--- src/rtl/effect_noise_gate.sv ---
// effect_noise_gate: peak-envelope noise gate with hysteresis and attack/hold/release gain ramp.
// Define NOISE_GATE_STATUS_EN to expose o_gate_open and o_env status outputs.
module effect_noise_gate #(
    parameter int HOLD_SAMPLES = 2400,
    parameter int ATTACK_STEP  = 32,
    parameter int RELEASE_STEP = 1,
    parameter int DECAY_SHIFT  = 6
) (
    input  logic               i_clk,
    input  logic               i_rst_n,
    input  logic               i_valid,
    input  logic               i_enable,
    input  logic [2:0]         i_level,
    input  logic signed [15:0] i_data,
    output logic signed [15:0] o_data,
    output logic               o_valid
`ifdef NOISE_GATE_STATUS_EN
    ,
    output logic               o_gate_open,
    output logic [14:0]        o_env
`endif
);
    typedef enum logic [2:0] {CLOSED, ATTACK, OPEN, HOLD, RELEASE} state_t;
    state_t             state, state_n;
    logic [14:0]        env, env_n, mag, t_open, t_close;
    logic [15:0]        neg, hold_cnt, hold_n;
    logic [8:0]         gain, gain_n;
    logic [9:0]         gain_up;
    logic signed [24:0] prod;

    // negating -32768 wraps back to 0x8000, so that case saturates to full scale
    assign neg     = -i_data;
    assign mag     = i_data[15] ? (neg[15] ? 15'h7fff : neg[14:0]) : i_data[14:0];
    assign env_n   = (mag > env) ? mag : env - (env >> DECAY_SHIFT);
    assign t_open  = (i_level == 3'd7) ? 15'd4096 : (i_level == 3'd6) ? 15'd3072 : 15'd64 << i_level;
    assign t_close = t_open - (t_open >> 2);
    assign gain_up = {1'b0, gain} + 10'(ATTACK_STEP);
    assign prod    = $signed({{9{i_data[15]}}, i_data}) * $signed({16'd0, gain});

    always_comb begin
        state_n = state;
        gain_n  = gain;
        hold_n  = hold_cnt;
        case (state)
            CLOSED: state_n = (env_n >= t_open) ? ATTACK : CLOSED;
            ATTACK: begin
                gain_n  = (gain_up >= 10'd256) ? 9'd256 : gain_up[8:0];
                state_n = (gain_n == 9'd256) ? OPEN : (env_n < t_close) ? RELEASE : ATTACK;
            end
            OPEN: begin
                state_n = (env_n < t_close) ? HOLD : OPEN;
                hold_n  = (env_n < t_close) ? 16'(HOLD_SAMPLES - 1) : hold_cnt;
            end
            HOLD: begin
                state_n = (env_n >= t_open) ? OPEN : (hold_cnt == 16'd0) ? RELEASE : HOLD;
                hold_n  = (env_n < t_open && hold_cnt != 16'd0) ? hold_cnt - 16'd1 : hold_cnt;
            end
            RELEASE: begin
                gain_n  = (gain > 9'(RELEASE_STEP)) ? gain - 9'(RELEASE_STEP) : 9'd0;
                state_n = (env_n >= t_open) ? ATTACK : (gain_n == 9'd0) ? CLOSED : RELEASE;
            end
            default: state_n = CLOSED;
        endcase
    end

    always_ff @(posedge i_clk or negedge i_rst_n) begin
        if (!i_rst_n) begin
            state    <= CLOSED;
            gain     <= 9'd0;
            env      <= 15'd0;
            hold_cnt <= 16'd0;
            o_data   <= 16'sd0;
            o_valid  <= 1'b0;
        end else begin
            o_valid <= i_valid;
            if (i_valid) begin
                state    <= state_n;
                gain     <= gain_n;
                env      <= env_n;
                hold_cnt <= hold_n;
                o_data   <= i_enable ? prod[23:8] : i_data;
            end
        end
    end

`ifdef NOISE_GATE_STATUS_EN
    assign o_env = env;

    always_ff @(posedge i_clk or negedge i_rst_n) begin
        if (!i_rst_n)
            o_gate_open <= 1'b0;
        else if (i_valid)
            o_gate_open <= (state_n == OPEN) || (state_n == HOLD);
    end
`endif
endmodule

--- config.mk ---
export PLATFORM = asap7
export DESIGN_NAME = effect_noise_gate
export DESIGN_NICKNAME = d
export VERILOG_FILES = /design/src/rtl/effect_noise_gate.sv
export SDC_FILE = /design/constraint.sdc
export NUM_CORES = 1
export LEC_CHECK = 0
export CORE_MARGIN = 1.5
export CORE_UTILIZATION = 46
export CORNER = WC
export DETAILED_ROUTE_END_ITERATION = 10
export DONT_BUFFER_PORTS = 1
export MAX_ROUTING_LAYER = M5
export SYNTH_ARGS = -nofsm -noshare
export SYNTH_HDL_FRONTEND = slang
export SYNTH_SLANG_ARGS = --single-unit
--- constraint.sdc ---
# times in ps, capacitances in fF
create_clock -name i_clk -period 1650 [get_ports i_clk]
set_input_delay 0 -clock i_clk [delete_from_list [all_inputs] [get_ports i_clk]]
set_output_delay 0 -clock i_clk [all_outputs]
set_load 1 [all_outputs]
==> reports/metrics.yaml, run 1 <==
final_hold_viol_count: 0
finClkSkew_ps: 8.382
root_buffer: "BUFx4"
max_clock_freq_ghz: 0.7534
arrival_ps: 1396
finalSetupViolCount: 0
dp.final_hpwl_um: 2658
worst_pin_slew_ps: 212.5
period_needed_ps: 1327
cts_buffers: 9
io_buffers: 0
seq_area_frac_synth: 0.1444
synthArstFlopShare: 1.000
r2r_start: "gain[1]$_DFFE_PN0P_"
yosys.area.top_type_share: 0.1444
cts.reportedPaths.clkPinSlew_ps: 43
cts_tree: "done"
worstHoldPathCells: 3
grt_pass1_vias: 10710
num_vias: 11810
yosysMostFrequentCell: "INVx1"
hold_class: "input port to flip-flop"
crit_path_end_kind: "flip-flop"
nNetsFinal: 1516
synth_top_cell_by_area: "DFFASRHQNx1"
reg2reg_depth: 19
die_area_um2: 462.6
report.final.slew_viol_count: 0
rsz0062_at_grt: "false"
grt_usage: 0.1278
ys_types: 43
routed_wl_um: 3721
drtIter0Drc: 262
yosysWarnings: 1
maxSlewHeadroom: 0.3359
core-area_um2: 339.1
ant_nets: 0
clk_latency_ps: 98
first_pass_iters: 4
clock_sinks: 60
rr_endpoint: "o_data[10]$_DFFE_PN0P_"
period_share: 0.8044
syn_area_um2: 157.6
clk_path_buf_depth: 2
drive_gt1_frac: 0.3700
gp_congestion: 0.6436
r2r_slack_ps: 323
pin_count: 40
synth_commonest_cells: "252 x INVx1, 148 x AND2x2, 106 x FAx1, 75 x BUFx2, 73 x XNOR2x2"
netlist_top_cells_area: "DFFASRHQNx1 14%, FAx1 14%, AND2x2 8.2%"
crit_type: "flip-flop to flip-flop"
floorplan.initialDensity: 0.4647
htreeDepth: 3
netlist_instances: 1362
worstHoldEndpoint: "o_data[11]$_DFFE_PN0P_"
grt_pass1_wl_um: 5799
insertedDiodeCount: 0
hp-start: "i_enable"
die_h_um: 21.51
cp-start-kind: "flip-flop"
outcome: "completed"
grt_max_degree: 61
die_w_um: 21.51
drv_cap: 0
routedWlPerCell_um: 2.435
required_ps: 1719
rows: 68
syn2layout_area_growth_pct: 3.081
timing.setup.tns_ps: 0
overflow: 0
critPathMaxFanout: 19
drcViolationCount: 0
synth_area_per_cell_um2: 0.1157
ys_seq_elements: 60
via_per_inst: 7.728
synthFlopType: "DFFASRHQNx1"
layer usage:
metal	wire, µm	vias to the layer above	GRT usage
M1	-	4221	-
M2	1445	6935	0.2354
M6	0	0	-
M4	299	54	0.01445
M7	0	-	-
M3	1904	598	0.2083
M5	72	0	0.01597
timing repair:
item                      CTS  global route
hold endpoints to repair  103             0
setup buffers               0             0
hold buffers               35             0
cell type report:
class,count,area [µm²]
fillers,1881,176.7
well taps,136,3.966
repair buffers,37,2.974
flip-flops and latches,60,22.74
tie cells,60,2.624
clock buffers,10,1.123
clock inverters,6,0.5686
multi-input cells,967,117.4
inverters,252,11.04
cells in the final DEF (no fill, tap or decap), types with 28 or more instances in the layout:
| cell | instances |
|---|---|
| INVx1 | 251 |
| AND2x2 | 148 |
| FAx1 | 106 |
| XNOR2x2 | 73 |
| OA21x2 | 66 |
| AO21x1 | 61 |
| NAND2x1 | 60 |
| DFFASRHQNx1 | 60 |
| TIEHIx1 | 60 |
| AND3x1 | 59 |
| OA211x2 | 47 |
| NOR2x1 | 37 |
| OR3x1 | 36 |
| MAJx2 | 35 |
| OR2x2 | 35 |
| BUFx2 | 34 |
| XOR2x2 | 28 |
registers in the layout (all words and copies together), names as in the netlist:
register,cells
o_valid,1
state,3
hold_cnt,16
gain,9
o_data,16
env,15
critical path, cell delays in order (launching register included):
cell         delay (ps)
DFFASRHQNx1         143
INVx1               116
AND2x2               58
FAx1                 59
INVx1                27
FAx1                101
XOR2x2               65
XOR2x2               55
FAx1                149
OR4x1                85
OAI21x1              17
OA31x2               66
OA211x2              46
AOI221x1             38
AO211x2              47
AO21x1               50
AND2x2               52
MAJx2                47
XNOR2x2              44
OA21x2               29
worst max path at each step:
| stage | slack, ps | endpoint | cells past startpoint | from |
|---|---|---|---|---|
| floorplan | 456 | o_data[10]$_DFFE_PN0P_ | 20 | gain[3]$_DFFE_PN0P_ |
| global placement | 342 | o_data[15]$_DFFE_PN0P_ | 21 | gain[8]$_DFFE_PN0P_ |
| detailed placement | 344 | o_data[10]$_DFFE_PN0P_ | 19 | gain[1]$_DFFE_PN0P_ |
| CTS | 326 | o_data[10]$_DFFE_PN0P_ | 19 | gain[1]$_DFFE_PN0P_ |
| global route | 260 | o_data[10]$_DFFE_PN0P_ | 19 | gain[8]$_DFFE_PN0P_ |
| finish | 323 | o_data[10]$_DFFE_PN0P_ | 19 | gain[1]$_DFFE_PN0P_ |
metrics by stage:
step                setup slack, ps  instance area, µm²  utilization  cells  hold slack (ps)
finish                        322.7               162.4       0.4790   1528            2.327
global route                  260.2               162.4       0.4790   1528           0.4046
CTS                           326.0               162.4       0.4790   1528           0.8176
detailed placement            343.6               157.9       0.4657   1477           -23.63
global placement              342.0               157.9       0.4657   1477           -23.76
floorplan                     456.3               160.1            -   1421           -28.25
cell families after synthesis:
logic type               synth area share
AO/OA/AOI/OAI                      0.2236
XOR/XNOR                           0.1061
adder cells (fa/ha/maj)            0.1665
buffers and inverters              0.1104
flip-flops                         0.1444
other                           0.0002776
AND/OR/NAND/NOR                    0.2488
Power of run 1 is left out: the tool's default activity adds up to more than one toggle a clock period on the data nets, which glitch-free logic cannot reach.
==> run 2: changes to the inputs <==
--- a/config.mk
+++ b/config.mk
@@ -5,12 +5,14 @@
 export SDC_FILE = /design/constraint.sdc
 export NUM_CORES = 1
 export LEC_CHECK = 0
+export ABC_AREA = 1
 export CORE_MARGIN = 1.5
 export CORE_UTILIZATION = 46
 export CORNER = WC
 export DETAILED_ROUTE_END_ITERATION = 10
 export DONT_BUFFER_PORTS = 1
 export MAX_ROUTING_LAYER = M5
+export PLACE_DENSITY = 0.66
 export SYNTH_ARGS = -nofsm -noshare
 export SYNTH_HDL_FRONTEND = slang
 export SYNTH_SLANG_ARGS = --single-unit
==> constraint.sdc (replaced) <==
# times in ps, capacitances in fF
create_clock -name i_clk -period 1110 [get_ports i_clk]
set_input_delay 0 -clock i_clk [delete_from_list [all_inputs] [get_ports i_clk]]
set_output_delay 0 -clock i_clk [all_outputs]
set_load 1 [all_outputs]
==> run 2 against run 1 <==
  * First-iteration DRC count shrank 35%
  * Sequential share of layout area shrank 1.4 points
  * Hold slack gained 1.5 ps
  * Clock skew shrank 0.86 ps
  * Fmax grew 21%
  * Cell count grew 18%
  * Setup slack lost 310 ps
  * Synthesized cell count grew 11%
  * Core utilization grew 3.2 points
  * Global-route usage shrank 1.4 points
  * Routed wire length shrank 5.8%
  * Final area grew 11%
  * Highest routed layer unchanged
==> reports/metrics.yaml, run 2 <==
finalSetupViolCount: 0
nNetsFinal: 1786
final_hold_viol_count: 0
crit_slowest_cell: "DFFASRHQNx1"
via_per_inst: 6.588
arrival_ps: 1158
cts_tree: "done"
place_area_um2: 169.9
worst_pin_slew_ps: 241.5
routed_wl_um: 3507
ant_nets: 0
max_clock_freq_ghz: 0.9107
drcViolationCount: 0
root_buffer: "BUFx4"
r2r_start: "gain[1]$_DFFE_PN0P_"
netlist_top_cells_area: "NOR2x1 14%, DFFASRHQNx1 14%, FAx1 13%"
hp-start: "i_data[2]"
drv_cap: 0
clock_sinks: 60
final_cell_mix: "318 x INVx1, 267 x NOR2x1, 131 x NAND2x1"
synth_commonest_cells: "322 x INVx1, 273 x NOR2x1, 131 x NAND2x1, 106 x FAx1, 82 x OAI21x1"
finClkSkew_ps: 7.521
cts.reportedPaths.clkPinSlew_ps: 36
cp_num_buf_inv: 8
design_area_um2: 180.4
synthFlopType: "DFFASRHQNx1"
die_w_um: 21.97
drtIter0Drc: 170
report.final.slew_viol_count: 0
ys_types: 42
crit_start: "gain[1]$_DFFE_PN0P_"
overflow: 0
period_share: 0.9892
gp_congestion: 0.6316
final_util: 0.5108
largestRegisters: "hold_cnt: 16 flops, o_data: 16 flops, env: 15 flops"
maxSlewHeadroom: 0.2454
grt_pass1_wl_um: 5511
drive_gt1_frac: 0.2371
grt_max_degree: 61
grt_usage: 0.1143
period_needed_ps: 1098
grt_pass1_vias: 11140
syn2layout_area_growth_pct: 8.947
crit_type: "flip-flop to flip-flop"
required_ps: 1170
floorplan.initialDensity: 0.4689
hold_class: "input port to flip-flop"
syn_area_um2: 165.6
outcome: "completed"
yosysMostFrequentCell: "INVx1"
critPathTopFamily: "adder cells"
clk_latency_ps: 96
cts_buffers: 9
path_cells: "BUFx10 -> BUFx4f -> NOR2x1 -> FAx1 -> INVx1 -> FAx1 -> INVx1 -> FAx1 -> INVx1 -> FAx1 -> INVx1 -> FAx1 -> XOR2x2 -> AO21x1 -> INVx1 -> OR3x1 -> OA211x2 -> OAI21x1 -> BUFx3 -> AOI21x1 -> XOR2x2 -> AO21x1 -> OAI21x1"
synth_area_per_cell_um2: 0.1098
netlist_instances: 1508
rows: 69
core-area_um2: 353.1
die_h_um: 21.97
die_area_um2: 482.7
num_vias: 11860
yosysWarnings: 1
ys_seq_elements: 60
dp.final_hpwl_um: 2734
yosys.area.top_type_share: 0.1442
rsz0062_at_grt: "true"
first_pass_iters: 4
synthArstFlopShare: 1.000
cp-start-kind: "flip-flop"
routedWlPerCell_um: 1.948
synth_top_cell_by_area: "NOR2x1"
insertedDiodeCount: 0
crit_path_end_kind: "flip-flop"
htreeDepth: 3
pin_count: 40
slowest_delay_ps: 98
final_common_cell: "INVx1"
critPathMaxFanout: 8
clk_path_buf_depth: 2
io_buffers: 0
seq_area_frac_synth: 0.1374
[run 2: cell types whose count changed after synthesis, moves of 36 or more]
cell     before  now
AND2x2      148   57
AOI21x1      16   52
INVx1       252  322
NAND2x1      60  131
NOR2x1       37  273
OA211x2      47    3
OA21x2       66   26
OAI21x1      22   82
XNOR2x2      73   17
XOR2x2       28   79
[run 2: final timing paths]
| path | end | slack [ps] | depth (start not counted) |
|---|---|---|---|
| hold / removal | o_data[2]$_DFFE_PN0P_ | 4 | 5 |
| max in group asynchronous | env[8]$_DFFE_PN0P_ | 1041 | 5 |
| setup / recovery | o_data[11]$_DFFE_PN0P_ | 12 | 23 |
| min in group asynchronous | hold_cnt[10]$_DFFE_PN0P_ | 16 | 5 |
| setup reg to reg | o_data[11]$_DFFE_PN0P_ | 12 | 23 |
| hold reg to reg | o_data[11]$_DFFE_PN0P_ | 83 | 1 |
[run 2: kinds of logic (layout without fill, tap and decap cells)]
| group | after synthesis | after routing | share of synthesized area |
|---|---|---|---|
| compound gates | 275 | 275 | 0.1842 |
| simple gates | 567 | 567 | 0.3246 |
| other cells | 1 | 60 | 0.0002642 |
| xor+xnor | 97 | 97 | 0.09405 |
| flops | 60 | 60 | 0.1374 |
| fa+ha+maj | 112 | 112 | 0.1354 |
| buf+inv | 396 | 491 | 0.1241 |
[run 2: metrics by stage]
stage          worst slack (ps)  TNS (ps)  std cells  hold WS [ps]
2_1_floorplan             9.216         0       1567        -28.25
3_3_place_gp              32.12         0       1679        -23.49
3_5_place_dp              22.33         0       1679        -25.36
4_1_cts                   3.738         0       1729         1.095
5_1_grt                  -39.37    -151.9       1800         1.448
6_report                  11.95         0       1800         3.844
[run 2: timing repair]
item / in CTS / in global routing
hold buffers: 34 / 0
endpoints found under the setup margin: 0 / 24
endpoints found under the hold margin: 96 / 0
setup buffers: 0 / 69
[run 2: final cells by class]
class	count	area, µm²
clock inverter	3	0.2333
timing repair buffer	147	12.03
inverter	328	14.68
clock buffer	13	1.443
multi-input combinational	1051	122.6
fill	1916	172.7
sequential	60	22.74
tie	60	2.624
tap	138	4.024
[run 2: worst min-delay path: stages]
cell,delay [ps]
BUFx2,30
INVx5,19
BUFx2,31
AO21x1,30
OAI22x1,14
[run 2: layer usage]
| metal | wire length (µm) | part of all wire | track usage | vias to the layer above |
|---|---|---|---|---|
| M1 | - | - | - | 4580 |
| M2 | 1294 | 0.37 | 0.2025 | 6685 |
| M3 | 1778 | 0.51 | 0.1821 | 538 |
| M4 | 335 | 0.096 | 0.02001 | 56 |
| M5 | 98 | 0.028 | 0.02083 | 0 |
| M6 | 0 | 0 | - | 0 |
| M7 | 0 | 0 | - | - |
Power of run 2 is left out for the same reason.
==> run 3: changes to the inputs <==
--- a/config.mk
+++ b/config.mk
@@ -6,9 +6,11 @@
 export NUM_CORES = 1
 export LEC_CHECK = 0
 export ABC_AREA = 1
+export CAP_MARGIN = 20
 export CORE_MARGIN = 1.5
 export CORE_UTILIZATION = 46
 export CORNER = WC
+export CTS_BUF_LIST = BUFx16f_ASAP7_75t_R
 export DETAILED_ROUTE_END_ITERATION = 10
 export DONT_BUFFER_PORTS = 1
 export MAX_ROUTING_LAYER = M5
==> run 3 against run 2 <==
  * Hold slack got worse by 1.3 ps
  * Clock skew down 1.9 ps
  * Fmax up 0.65%
  * Via count is 1.0% higher
  * Cell count shrank 1.1%
  * First-iteration DRC count increased by 2.4%
==> reports/metrics.yaml, run 3 (synthesis gave the netlist of run 2 again) <==
outcome: "completed"
cts_tree: "done"
r2r_start: "gain[5]$_DFFE_PN0P_"
routedWlPerCell_um: 1.955
grt_util_m4: 0.01881
nFillCells: 1891
timing.hold.ws_ps: 2.547
finalSetupViolCount: 0
clk_latency_ps: 67
path_cells: "BUFx6f -> BUFx2 -> NOR2x1 -> FAx1 -> INVx1 -> FAx1 -> INVx1 -> FAx1 -> INVx1 -> FAx1 -> INVx1 -> FAx1 -> XOR2x2 -> AO21x1 -> INVx1 -> OR3x1 -> OA211x2 -> OAI21x1 -> BUFx3 -> AOI21x1 -> XOR2x2 -> AO21x1 -> OAI21x1"
drv_cap: 0
worstHoldEndpoint: "o_valid$_DFF_PN0_"
largestRegisters: "hold_cnt: 16 flops, o_data: 16 flops, env: 15 flops"
syn2layout_area_growth_pct: 9.141
crit_slowest_cell: "FAx1"
final_cells: 1781
htreeDepth: 3
cp_num_buf_inv: 8
first_pass_iters: 4
required_ps: 1140
busiest_layer: "M2"
slowest_delay_ps: 94
routed_wl_um: 3482
maxSlewHeadroom: 0.2524
worstHoldPathCells: 2
clk_path_buf_depth: 2
report.final.slew_viol_count: 0
core-area_um2: 353.1
reg2reg_depth: 23
rows: 69
rsz0062_at_grt: "true"
r2r_slack_ps: 19
drtIter0Drc: 174
max_clock_freq_ghz: 0.9166
num_vias: 11980
dp.final_hpwl_um: 2734
root_buffer: "BUFx16f"
drive_gt1_frac: 0.2264
dp_cells: 1679
grt_pass1_vias: 11050
hp-start: "i_valid"
die_w_um: 21.97
grt_max_degree: 61
die_area_um2: 482.7
period_share: 0.9829
final_util: 0.5117
via_per_inst: 6.725
gp_congestion: 0.6316
clock_sinks: 60
drcViolationCount: 0
cp-start-kind: "flip-flop"
io_buffers: 0
grt_pass1_wl_um: 5467
period_needed_ps: 1091
finClkSkew_ps: 5.669
floorplan.initialDensity: 0.4689
overflow: 0
use_m3: 0.1818
cts_buffers: 9
die_h_um: 21.97
final_cell_mix: "319 x INVx1, 270 x NOR2x1, 130 x NAND2x1"
final_common_cell: "INVx1"
hold_class: "input port to flip-flop"
critPathMaxFanout: 16
worst_pin_slew_ps: 239.2
critPathTopFamily: "adder cells"
crit_path_end_kind: "flip-flop"
arrival_ps: 1121
crit_start: "gain[5]$_DFFE_PN0P_"
ant_nets: 0
grt_usage: 0.1129
cts.reportedPaths.clkPinSlew_ps: 16
rr_endpoint: "o_data[11]$_DFFE_PN0P_"
final_hold_viol_count: 0
grt_use_m2: 0.1997
crit_type: "flip-flop to flip-flop"
insertedDiodeCount: 0
nNetsFinal: 1767
pin_count: 40
-- run 3: metal layers --
layer	share of wire	wire [µm]	vias up
M7	0	0	-
M6	0	0	0
M4	0.091	318	66
M5	0.028	98	0
M1	-	-	4542
M2	0.37	1282	6762
M3	0.51	1783	607
-- run 3: worst max-delay path by stage --
stage | slack [ps] | endpoint | depth (start not counted)
2_1_floorplan | 9 | o_data[13]$_DFFE_PN0P_ | 23
3_3_place_gp | 32 | o_data[13]$_DFFE_PN0P_ | 21
3_5_place_dp | 22 | o_data[13]$_DFFE_PN0P_ | 22
4_1_cts | 11 | o_data[13]$_DFFE_PN0P_ | 22
5_1_grt | -34 | o_data[13]$_DFFE_PN0P_ | 23
6_report | 19 | o_data[11]$_DFFE_PN0P_ | 23
-- run 3: final cells by class --
type / count / area [µm²] / share of cell area
timing repair buffer: 128 / 10.80 / 0.05979
inverter: 328 / 14.70 / 0.08133
sequential: 60 / 22.74 / 0.1259
clock buffer: 9 / 2.887 / 0.01598
tap: 138 / 4.024 / 0.02227
tie: 60 / 2.624 / 0.01452
multi-input combinational: 1051 / 122.5 / 0.6778
clock inverter: 7 / 0.4374 / 0.002421
-- run 3: stage by stage --
stage	instance area [µm²]	TNS [ps]	setup slack, ps
floorplan	168.2	0	9.216
global placement	169.9	0	32.12
detailed placement	169.9	0	22.33
CTS	174.5	0	11.24
global route	180.7	-128.3	-33.85
finish	180.7	0	19.03
-- run 3: what timing repair did --
| action | 4_1_cts | 5_1_grt |
|---|---|---|
| setup buffers | 0 | 72 |
| endpoints found under the hold margin | 87 | 0 |
| hold buffers | 13 | 0 |
| setup endpoints to repair | 0 | 22 |
Power of run 3 is left out for the same reason.
